$ cat config.mk
export PLATFORM = asap7
export DESIGN_NAME = button_light_ctrl
export DESIGN_NICKNAME = d
export VERILOG_FILES = /design/src/rtl/button_light_ctrl.sv
export SDC_FILE = /design/constraint.sdc
export NUM_CORES = 1
export LEC_CHECK = 0
export BUFFER_PORTS_ARGS = -buffer_cell BUFx2_ASAP7_75t_R
export CAP_MARGIN = 20
export CELL_PAD_IN_SITES_DETAIL_PLACEMENT = 1
export CELL_PAD_IN_SITES_GLOBAL_PLACEMENT = 1
export CORE_MARGIN = 0.5
export CORE_UTILIZATION = 35
export CORNER = BC
export DETAILED_ROUTE_END_ITERATION = 10
export HOLD_SLACK_MARGIN = 2.0
export PLACE_DENSITY = 0.63
export SLEW_MARGIN = 25
export SYNTH_ARGS = -nofsm -noshare
export SYNTH_HDL_FRONTEND = slang
export SYNTH_SLANG_ARGS = --single-unit
$ cat constraint.sdc
# times in ps, capacitances in fF
create_clock -name clk -period 190 [get_ports clk]
set_input_delay 0 -clock clk [delete_from_list [all_inputs] [get_ports clk]]
set_output_delay 0 -clock clk [all_outputs]
set_load 1 [all_outputs]
$ cat src/rtl/button_light_ctrl.sv
// Push-button light controller. The raw button goes through a two-flop
// synchronizer and a four-state debouncer. Each accepted press toggles the
// light, and an optional timer turns the light off automatically.
// force_off overrides everything else on the light path.
module button_light_ctrl #(
    parameter int DB_CYCLES      = 4,
    parameter int TIMEOUT_CYCLES = 0
) (
    input  logic clk,
    input  logic rst_n,
    input  logic btn,
    input  logic force_off,
    output logic light,
    output logic btn_db,
    output logic press_pulse,
    output logic timeout_pulse
);

    localparam int              CW       = $clog2(DB_CYCLES + 1);
    localparam logic [CW-1:0]   CNT_ONE  = CW'(1);
    localparam logic [CW-1:0]   CNT_LAST = CW'(DB_CYCLES - 1);
    localparam logic [23:0]     TMR_LAST = 24'(TIMEOUT_CYCLES - 1);
    localparam bit              TMR_EN   = (TIMEOUT_CYCLES != 0);

    typedef enum logic [1:0] {
        STABLE_LO = 2'd0,
        WAIT_HI   = 2'd1,
        STABLE_HI = 2'd2,
        WAIT_LO   = 2'd3
    } db_state_t;

    db_state_t      state, state_nxt;
    logic [CW-1:0]  cnt, cnt_nxt;
    logic           s1, s2;
    logic           rise;
    logic           expire;
    logic [23:0]    tmr;

    // Two-flop synchronizer for the asynchronous button level.
    always_ff @(posedge clk or negedge rst_n) begin
        if (!rst_n) begin
            s1 <= 1'b0;
            s2 <= 1'b0;
        end else begin
            s1 <= btn;
            s2 <= s1;
        end
    end

    // Debouncer state and persistence counter.
    always_ff @(posedge clk or negedge rst_n) begin
        if (!rst_n) begin
            state <= STABLE_LO;
            cnt   <= '0;
        end else begin
            state <= state_nxt;
            cnt   <= cnt_nxt;
        end
    end

    // Debouncer next state: a change must persist DB_CYCLES samples.
    // Reverting to the stable level while waiting drops back silently.
    always_comb begin
        state_nxt = state;
        cnt_nxt   = cnt;
        rise      = 1'b0;
        case (state)
            STABLE_LO: begin
                if (s2) begin
                    state_nxt = WAIT_HI;
                    cnt_nxt   = CNT_ONE;
                end
            end
            WAIT_HI: begin
                if (!s2) begin
                    state_nxt = STABLE_LO;
                    cnt_nxt   = '0;
                end else if (cnt == CNT_LAST) begin
                    state_nxt = STABLE_HI;
                    cnt_nxt   = '0;
                    rise      = 1'b1;
                end else begin
                    cnt_nxt   = cnt + CNT_ONE;
                end
            end
            STABLE_HI: begin
                if (!s2) begin
                    state_nxt = WAIT_LO;
                    cnt_nxt   = CNT_ONE;
                end
            end
            WAIT_LO: begin
                if (s2) begin
                    state_nxt = STABLE_HI;
                    cnt_nxt   = '0;
                end else if (cnt == CNT_LAST) begin
                    state_nxt = STABLE_LO;
                    cnt_nxt   = '0;
                end else begin
                    cnt_nxt   = cnt + CNT_ONE;
                end
            end
            default: begin
                state_nxt = STABLE_LO;
                cnt_nxt   = '0;
            end
        endcase
    end

    // The timer sits at TIMEOUT_CYCLES-1 on the edge that ends the on-period.
    assign expire = TMR_EN && light && (tmr == TMR_LAST);

    // Light, timer and strobes. Priority: force_off, then press, then timeout.
    always_ff @(posedge clk or negedge rst_n) begin
        if (!rst_n) begin
            light         <= 1'b0;
            tmr           <= '0;
            btn_db        <= 1'b0;
            press_pulse   <= 1'b0;
            timeout_pulse <= 1'b0;
        end else begin
            btn_db        <= (state_nxt == STABLE_HI) || (state_nxt == WAIT_LO);
            press_pulse   <= rise;
            timeout_pulse <= 1'b0;
            if (force_off) begin
                light <= 1'b0;
                tmr   <= '0;
            end else if (rise) begin
                light <= ~light;
                tmr   <= '0;
            end else if (expire) begin
                light         <= 1'b0;
                tmr           <= '0;
                timeout_pulse <= 1'b1;
            end else if (light) begin
                tmr <= tmr + 24'd1;
            end else begin
                tmr <= '0;
            end
        end
    end

endmodule

==> results of run 1 <==
[logic make-up (layout without fill, tap and decap cells)]
group | Yosys count | count (layout) | synth area share
simple gates | 12 | 12 | 0.226
xor+xnor | 4 | 4 | 0.105
flops | 9 | 9 | 0.544
other cells | 2 | 10 | 0.0140
buf+inv | 8 | 26 | 0.0605
compound gates | 3 | 3 | 0.0512
[power groups by stage]
stage               Sequential, mW  Combinational, mW  Clock [mW]
finish                       0.112              0.106      0.0525
floorplan                    0.110             0.0876           0
global route                 0.113              0.111      0.0553
CTS                          0.112              0.107      0.0537
global placement             0.112             0.0995           0
detailed placement           0.113              0.102           0
[metrics by stage]
stage	power, mW	instances
floorplan	0.198	46
global placement	0.212	81
detailed placement	0.215	81
CTS	0.272	94
global route	0.279	94
finish	0.270	94
[state kept, by name, summed over array words and instances, names as in the netlist]
| signal | count |
|---|---|
| cnt | 3 |
| btn_db | 1 |
| light | 1 |
| press_pulse | 1 |
| s1 | 1 |
| s2 | 1 |
| state | 1 |
[area by class of cell]
| class | instances | area, um^2 |
|---|---|---|
| fill | 126 | 8.03 |
| sequential | 9 | 3.41 |
| multi-input combinational | 19 | 2.39 |
| timing repair buffer | 15 | 1.09 |
| tap | 30 | 0.875 |
| tie | 10 | 0.437 |
| inverter | 7 | 0.306 |
| clock buffer | 4 | 0.292 |
[synth_stat cells, drive strengths merged]
master	number
OR4	1
AND5	1
XNOR2	3
BUF	1
NAND2	4
TIEHI	1
DFFASRHQN	9
NOR2	2
AND2	1
AOI21	1
OR3	3
OA21	2
TIELO	1
INV	7
XOR2	1
[cell usage in the layout (no fill, tap or decap), drive strengths merged]
master	n
BUF	19
DFFASRHQN	9
TIEHI	9
INV	7
NAND2	4
OR3	3
XNOR2	3
NOR2	2
OA21	2
OR4	1
XOR2	1
AND2	1
AND5	1
AOI21	1
TIELO	1
[critical path: stages, from the launching register on]
cell and delay, ps:
DFFASRHQNx1 58, NOR2x2 15, AND5x2 26, XNOR2x1 19, NOR2x2 8, BUFx2 13
[per-layer routing]
| metal | routed length, um | part of all wire | vias to the layer above |
|---|---|---|---|
| M7 | 0 | 0 | - |
| M6 | 0 | 0 | 0 |
| M3 | 59 | 0.56 | 21 |
| M2 | 30 | 0.28 | 219 |
| M4 | 8 | 0.075 | 10 |
| M1 | - | - | 155 |
| M5 | 8 | 0.075 | 0 |
[how the worst min path moves through the flow]
stage | slack, ps | endpoint | from | cells past startpoint
finish | 3 | cnt[2] | rst_n | 4
global route | 5 | s1 | btn | 4
CTS | 3 | press_pulse | rst_n | 4
detailed placement | 1 | s1 | btn | 1
global placement | 1 | s1 | btn | 1
floorplan | -17 | btn_db | rst_n | 0
==> metrics, run 1 <==
clock network power share=0.194; Die ar.=27.4 um^2; WL/cell=1.13 um; Rel. slew slack=0.860; setup skew after layout=1.54 ps; row cnt=15; Max Cap Viol=0; Crit. End Element=flip-flop; maximum vdd drop=5.17 mV; IO Pins=8; peak fanout along the critical path=5; ranking of synthesized cells by area=DFFASRHQNx1, NAND2x1, XNOR2x2; P_leak=3.83 nW; TritonRoute pass-1 iters=2; Sw Share=0.362; FMAX=6530 MHz; Fin Setup TNS=0 ps; total grt overflow=0; Clk Latency, worst-skew pair=28 ps; Finished Cell Area=~8.8 um^2; CTS Sinks=9; Starting Density=0.372; Tcrit/Tclk final=0.806; Worst-Margin Slew=44.8 ps; placed inst area=7.86 um^2; sequential share of power=0.413; # setup viols final=0; number of diodes=0; CP required=205 ps; Nets=69; number of warnings issued by yosys=1; Logic pwr share=0.393; DR DRC count=0; RSZ-0062 raised after global routing=false; count of final hold-check violations=0; total wire length=approximately 110 um; worst-case hold slack=3.35 ps; Syn Std Cell Area=6.27 um^2; CP startpoint=cnt[0]; CTS Hold Buffers Added=9; fin util=0.523; classification of the worst setup path=reg2reg; Most Crowded Layer GR=M3; Final ANT Viol Nets=0; CTS buffer count=3; Internal Power=0.172 mW; largest net degree at the start of global routing=10; r2r setup slk=about 37 ps; M3 GRT Util=0.124; final setup margin=roughly 37 ps; synthesis-to-layout area growth=40.5%; critical path endpoint=light; buffers added on ports=6; switching power=0.0979 mW; Startpoint Class=flip-flop; P per Cell Area=30700 nW/um^2; Cells after Synth=38; post-cts resize count=0; DP HPWL=77.1 um; vias in the first global route=approximately 440; grt M2 use=0.0855; Core Footprint=16.8 um^2; Avg Vias per Cell=~4.3; #FFs+latches synth=9; area share of the largest cell type after synthesis=0.544; final max-slew violation count=0; Die H=5.23 um; vias=around 400; Critical R2R Launch=cnt[0]; hold crit path type=in2async; distinct cell type count after synthesis=17; Clock Tree Buf Depth=2; Final Wtd Congestion=approximately 0.48; Root Buffer=BUFx2; CTS tree=done; initial drt markers=3; register area share after synthesis=0.544; Setup Buffers After CTS=0; Final Critical Period=153 ps; run status=complete, no violations; first-pass GRT wire length=~180 um; WP data arrival=168 ps; pre-CTS setup slack=51.7 ps; Tot GR Track Use=0.0563; H-tree Lvls=1; Avg Synthesized Cell Area=0.165 um^2; Die W=5.23 um; clock edge transition at the registers on the reported setup and hold paths=13 ps; layout cell share with drive strength beyond 1=0.469; worst reg2reg endpoint=light; global routing usage on M4=0.0297; R2R depth=5; Synth area leader=DFFASRHQNx1
(Power assumes the default switching activity.)
==> run 2: changes to the inputs <==
==> constraint.sdc (replaced) <==
# times in ps, capacitances in fF
create_clock -name clk -period 160 [get_ports clk]
set_input_delay 0 -clock clk [delete_from_list [all_inputs] [get_ports clk]]
set_output_delay 0 -clock clk [all_outputs]
set_load 1 [all_outputs]
==> run 2 against run 1 <==
Net effect:
- non-clock buffer count unchanged
- utilization unchanged
- design area unchanged
- worst setup slack got worse by 32 ps
- largest power group unchanged
- final cell count unchanged
- via count decreased by 4.2%
==> metrics, run 2 (same netlist as run 1, synthesis figures left out) <==
Final Wtd Congestion=0.473 (-1.3%); H-tree Lvls=1 (unchanged); number of diodes=0 (unchanged); commonest non-fill, non-tap cell in the layout=BUFx2; Die ar.=27.4 um^2 (unchanged); most frequent cells in the layout=BUFx2, DFFASRHQNx1, TIEHIx1; register name with the most flops=cnt; Internal Power=0.205 mW (+19%); setup skew after layout=1.70 ps (+0.168 ps); CTS buffer count=3 (unchanged); Nets=69 (unchanged); DR DRC count=0 (unchanged); r2r setup slk=5 ps (-32 ps); Clock Tree Buf Depth=2 (unchanged); synthesis-to-layout area growth=40.5% (unchanged); Fin Setup TNS=0 ps (unchanged); TritonRoute pass-1 iters=2 (unchanged); M3 Wirelength=62 um (+5.1%); CTS tree=done; WL/cell=1.14 um (+0.94%); run status=complete, no violations; Fill cells=120 (-4.8%); total wire length=107 um (+0.94%); FMAX=6430 MHz (-1.4%); CTS Sinks=9 (unchanged); RSZ-0062 raised after global routing=false; DR WL M4=5 um (-38%); classification of the worst setup path=reg2reg; worst-case hold slack=2.76 ps (-0.585 ps); DP HPWL=83.5 um (+8.3%); row cnt=15 (unchanged); routed length on M2=34 um (+13%); Root Buffer=BUFx2; R2R depth=5 (unchanged); largest net degree at the start of global routing=10 (unchanged); Core Footprint=16.8 um^2 (unchanged); Final ANT Viol Nets=0 (unchanged); total grt overflow=0 (unchanged); worst reg2reg endpoint=light; layout cell share with drive strength beyond 1=0.469 (unchanged); vias in the first global route=426 (-4.1%); Starting Density=0.372 (unchanged); # setup viols final=0 (unchanged); IO Pins=8 (unchanged); CP required=176 ps (-30 ps); final max-slew violation count=0 (unchanged); sequential share of power=0.415 (+0.002); buffers added on ports=6 (unchanged); clock network power share=0.196 (+0.002); Critical R2R Launch=cnt[0]; Avg Vias per Cell=4.13 (-4.2%); P per Cell Area=36400 nW/um^2 (+19%); P_leak=3.83 nW (unchanged); hold crit path type=in2async; Sw Share=0.362 (about the same); switching power=0.116 mW (+19%); first-pass GRT wire length=181 um (-0.55%); Die H=5.23 um (unchanged); clock edge transition at the registers on the reported setup and hold paths=14 ps (about the same); Tcrit/Tclk final=0.971 (+0.165); Rel. slew slack=0.851 (-0.00929); WP data arrival=171 ps (+3 ps); Placed Cells=81 (unchanged); Tot GR Track Use=0.0571 (+0.000784); Logic pwr share=0.388 (-0.005); Max Cap Viol=0 (unchanged); max reg flops=3 (unchanged); Final Critical Period=155 ps (+2.20 ps); maximum vdd drop=6.25 mV (+21%); post-cts resize count=0 (unchanged); initial drt markers=2 (-1); Worst-Margin Slew=47.7 ps (+2.97 ps); vias=388 (-4.2%); Clk Latency, worst-skew pair=29 ps (about the same); Final Non-Filler Cells=94 (unchanged); Die W=5.23 um (unchanged); peak fanout along the critical path=5 (unchanged); Crit. End Element=flip-flop; fin util=0.523 (unchanged); Startpoint Class=flip-flop; count of final hold-check violations=0 (unchanged)
## run 2: cell counts in the layout (fill, tap and decap cells not counted)
No cell type changed its count.
## run 2: cell type report
cell class	count	area (um^2)	share of cell area
clock buffer	4	0.292	0.0331
timing repair buffer	15	1.09	0.124
inverter	7	0.306	0.0348
tie	10	0.437	0.0497
multi-input combinational	19	2.39	0.272
sequential	9	3.41	0.387
tap	30	0.875	0.0993
## run 2: through the flow
stage               power (mW)  instance area, um^2  setup WS, ps
CTS                      0.322                 8.81          5.64
global route             0.331                 8.81          2.28
finish                   0.321                 8.81          4.60
detailed placement       0.254                 7.86          20.4
floorplan                0.235                 6.62          26.3
global placement         0.251                 7.86          22.8
## run 2: worst max-delay path by stage
stage,start,endpoint,slack (ps)
6_report,cnt[0],light,5
5_1_grt,cnt[0],light,2
2_1_floorplan,btn_db,cnt[2],26
4_1_cts,cnt[0],light,6
3_3_place_gp,cnt[0],light,23
3_5_place_dp,cnt[0],light,20
## run 2: repair_timing
| action | 4_1_cts | 5_1_grt |
|---|---|---|
| hold buffers | 9 | 0 |
| endpoints found under the hold margin | 11 | 0 |
| setup buffers | 0 | 0 |
## run 2: power by group through the flow
stage	clock (mW)	combinational [mW]	sequential, mW
CTS	0.0639	0.124	0.133
global placement	0	0.118	0.133
floorplan	0	0.104	0.131
detailed placement	0	0.119	0.135
finish	0.0630	0.125	0.133
global route	0.0671	0.129	0.135
## run 2: routing by layer
layer | part of all wire | track usage
M3 | 0.58 | 0.126
M2 | 0.32 | 0.0925
M4 | 0.047 | 0.0297
M6 | 0 | 0
M7 | 0 | 0
M5 | 0.047 | 0.0308
## run 2: critical path, stage by stage (launching register included)
cell and delay (ps):
DFFASRHQNx1 59, NOR2x2 16, AND5x2 26, XNOR2x1 19, NOR2x2 8, BUFx2 13
==> run 3: changes to the inputs <==
--- a/config.mk
+++ b/config.mk
@@ -15,7 +15,9 @@
 export DETAILED_ROUTE_END_ITERATION = 10
 export HOLD_SLACK_MARGIN = 2.0
 export PLACE_DENSITY = 0.63
+export REMOVE_ABC_BUFFERS = 1
 export SLEW_MARGIN = 25
 export SYNTH_ARGS = -nofsm -noshare
 export SYNTH_HDL_FRONTEND = slang
 export SYNTH_SLANG_ARGS = --single-unit
+export TNS_END_PERCENT = 30
==> run 3 against run 2 <==
Net effect:
- first-iteration DRC count is 50% higher
- clock-buffer cell count did not move
- via count increased by 2.6%
- design area is the same
- power about the same
- critical path depth unchanged
- worst hold slack improved by 2.5 ps
- flip-flop and latch count is the same
- routed wire length down 4.7%
- utilization is the same
- critical endpoint unchanged
- largest cell class unchanged
==> metrics, run 3 (same netlist as run 1, synthesis figures left out) <==
run status=complete, no violations; CP required=175 ps (about the same); CP Depth=5 (unchanged); Nets=69 (unchanged); vias=398 (+2.6%); WP data arrival=167 ps (-4 ps); # setup viols final=0 (unchanged); Die ar.=27.4 um^2 (unchanged); Die H=5.23 um (unchanged); Final Wtd Congestion=0.476 (+0.57%); Tot GR Track Use=0.0575 (+0.000388); Starting Density=0.372 (unchanged); max reg flops=3 (unchanged); register name with the most flops=cnt; cell seen most often among critical-path stages=NOR2x2; CTS buffer count=3 (unchanged); Clock Tree Buf Depth=2 (unchanged); count of final hold-check violations=0 (unchanged); Final Non-Filler Cells=94 (unchanged); Final ANT Viol Nets=0 (unchanged); Fill cells=118 (-1.7%); P_leak=3.83 nW (unchanged); post-cts resize count=0 (unchanged); Buf/Inv on CP=1 (unchanged); Tcrit/Tclk final=0.953 (-0.0181); Critical R2R Launch=cnt[0]; setup skew after layout=1.26 ps (-0.442 ps); Root Buffer=BUFx2; peak fanout along the critical path=5 (unchanged); Tot Pwr=0.321 mW (about the same); maximum vdd drop=6.43 mV (+2.8%); vias in the first global route=432 (+1.4%); final max-slew violation count=0 (unchanged); row cnt=15 (unchanged); Crit path largest cell delay=59 ps (about the same); Rel. slew slack=0.855 (+0.00391); CTS tree=done; critical-path cell list=NOR2x2 -> AND5x2 -> XNOR2x1 -> NOR2x2 -> BUFx2; H-tree Lvls=1 (unchanged); critical path endpoint=light; P per Cell Area=36400 nW/um^2 (about the same); r2r setup slk=8 ps (+3 ps); slowest CP cell=DFFASRHQNx1; initial drt markers=3 (+1); pre-CTS setup slack=21.2 ps (+0.842 ps); Crit. End Element=flip-flop; Worst-Margin Slew=46.5 ps (-1.25 ps); most frequent cells in the layout=BUFx2, DFFASRHQNx1, TIEHIx1; Fin Setup TNS=0 ps (unchanged); Die W=5.23 um (unchanged); FMAX=6560 MHz (+1.9%); hold crit path type=in2async; R2R depth=5 (unchanged); synthesis-to-layout area growth=40.5% (unchanged); DP HPWL=79.1 um (-5.3%); commonest non-fill, non-tap cell in the layout=BUFx2; total wire length=102 um (-4.7%); CTS Sinks=9 (unchanged); IO Pins=8 (unchanged); final setup margin=7.50 ps (+2.90 ps); Avg Vias per Cell=4.23 (+2.6%); WL/cell=1.09 um (-4.7%); CP startpoint=cnt[0]; number of diodes=0 (unchanged); Clk Latency, worst-skew pair=28 ps (about the same); first-pass GRT wire length=186 um (+2.8%); largest net degree at the start of global routing=10 (unchanged); Startpoint Class=flip-flop; clock edge transition at the registers on the reported setup and hold paths=13 ps (about the same); TritonRoute pass-1 iters=2 (unchanged); layout cell share with drive strength beyond 1=0.469 (unchanged); buffers added on ports=6 (unchanged); Max Cap Viol=0 (unchanged); Final Critical Period=152 ps (-2.90 ps); kind of cell adding the most delay to the critical path=flip-flops; total grt overflow=0 (unchanged); Core Footprint=16.8 um^2 (unchanged); RSZ-0062 raised after global routing=false; Placed Cells=81 (unchanged); DR DRC count=0 (unchanged); classification of the worst setup path=reg2reg; worst reg2reg endpoint=light
==> run 3: cell counts in the layout (fill, tap and decap cells not counted) <==
No cell type changed its count.
==> run 3: metal layers <==
layer  share of wire  track usage  vias up  routed length, um
M5             0.039       0.0292        0                  4
M1                 -            -      155                  -
M4             0.098       0.0282        8                 10
M2              0.29       0.0979      215                 30
M7                 0            0        -                  0
M6                 0            0        0                  0
M3              0.56        0.126       20                 57
==> run 3: worst min-delay path by stage <==
stage	startpoint	endpoint
final	rst_n	press_pulse
after global routing	btn	s1
after CTS	rst_n	press_pulse
after detailed placement	btn	s1
after global placement	btn	s1
after floorplan	rst_n	btn_db
==> run 3: worst min-delay path, cell delays in order <==
cell	delay (ps)
BUFx2	10
BUFx2	12
BUFx2	12
BUFx2	22
==> run 3: report_power, final <==
part	total (mW)	internal, mW	leakage (nW)	switching [mW]
Sequential	0.133	0.0970	1.00	0.0364
Combinational	0.126	0.0748	2.65	0.0512
Clock	0.0614	0.0330	0.174	0.0284
==> run 3: final cells by class <==
type | instances | area [um^2] | area share
Tie cell | 10 | 0.437 | 0.0497
Multi-Input combinational cell | 19 | 2.39 | 0.272
Timing Repair Buffer | 15 | 1.09 | 0.124
Sequential cell | 9 | 3.41 | 0.387
Clock buffer | 4 | 0.292 | 0.0331
Tap cell | 30 | 0.875 | 0.0993
Inverter | 7 | 0.306 | 0.0348
==> run 3: timing repair <==
| item | 4_1_cts | 5_1_grt |
|---|---|---|
| setup buffers | 0 | 0 |
| hold endpoints to repair | 11 | 0 |
| hold buffers | 9 | 0 |
==> run 3: per-stage QoR <==
step,hold WS [ps],instance area [um^2],utilization
6_report,5.26,8.81,0.523
5_1_grt,5.08,8.81,0.523
4_1_cts,3.38,8.81,0.523
3_5_place_dp,1.19,7.86,0.467
3_3_place_gp,1.17,7.86,0.467
2_1_floorplan,-16.9,6.55,-
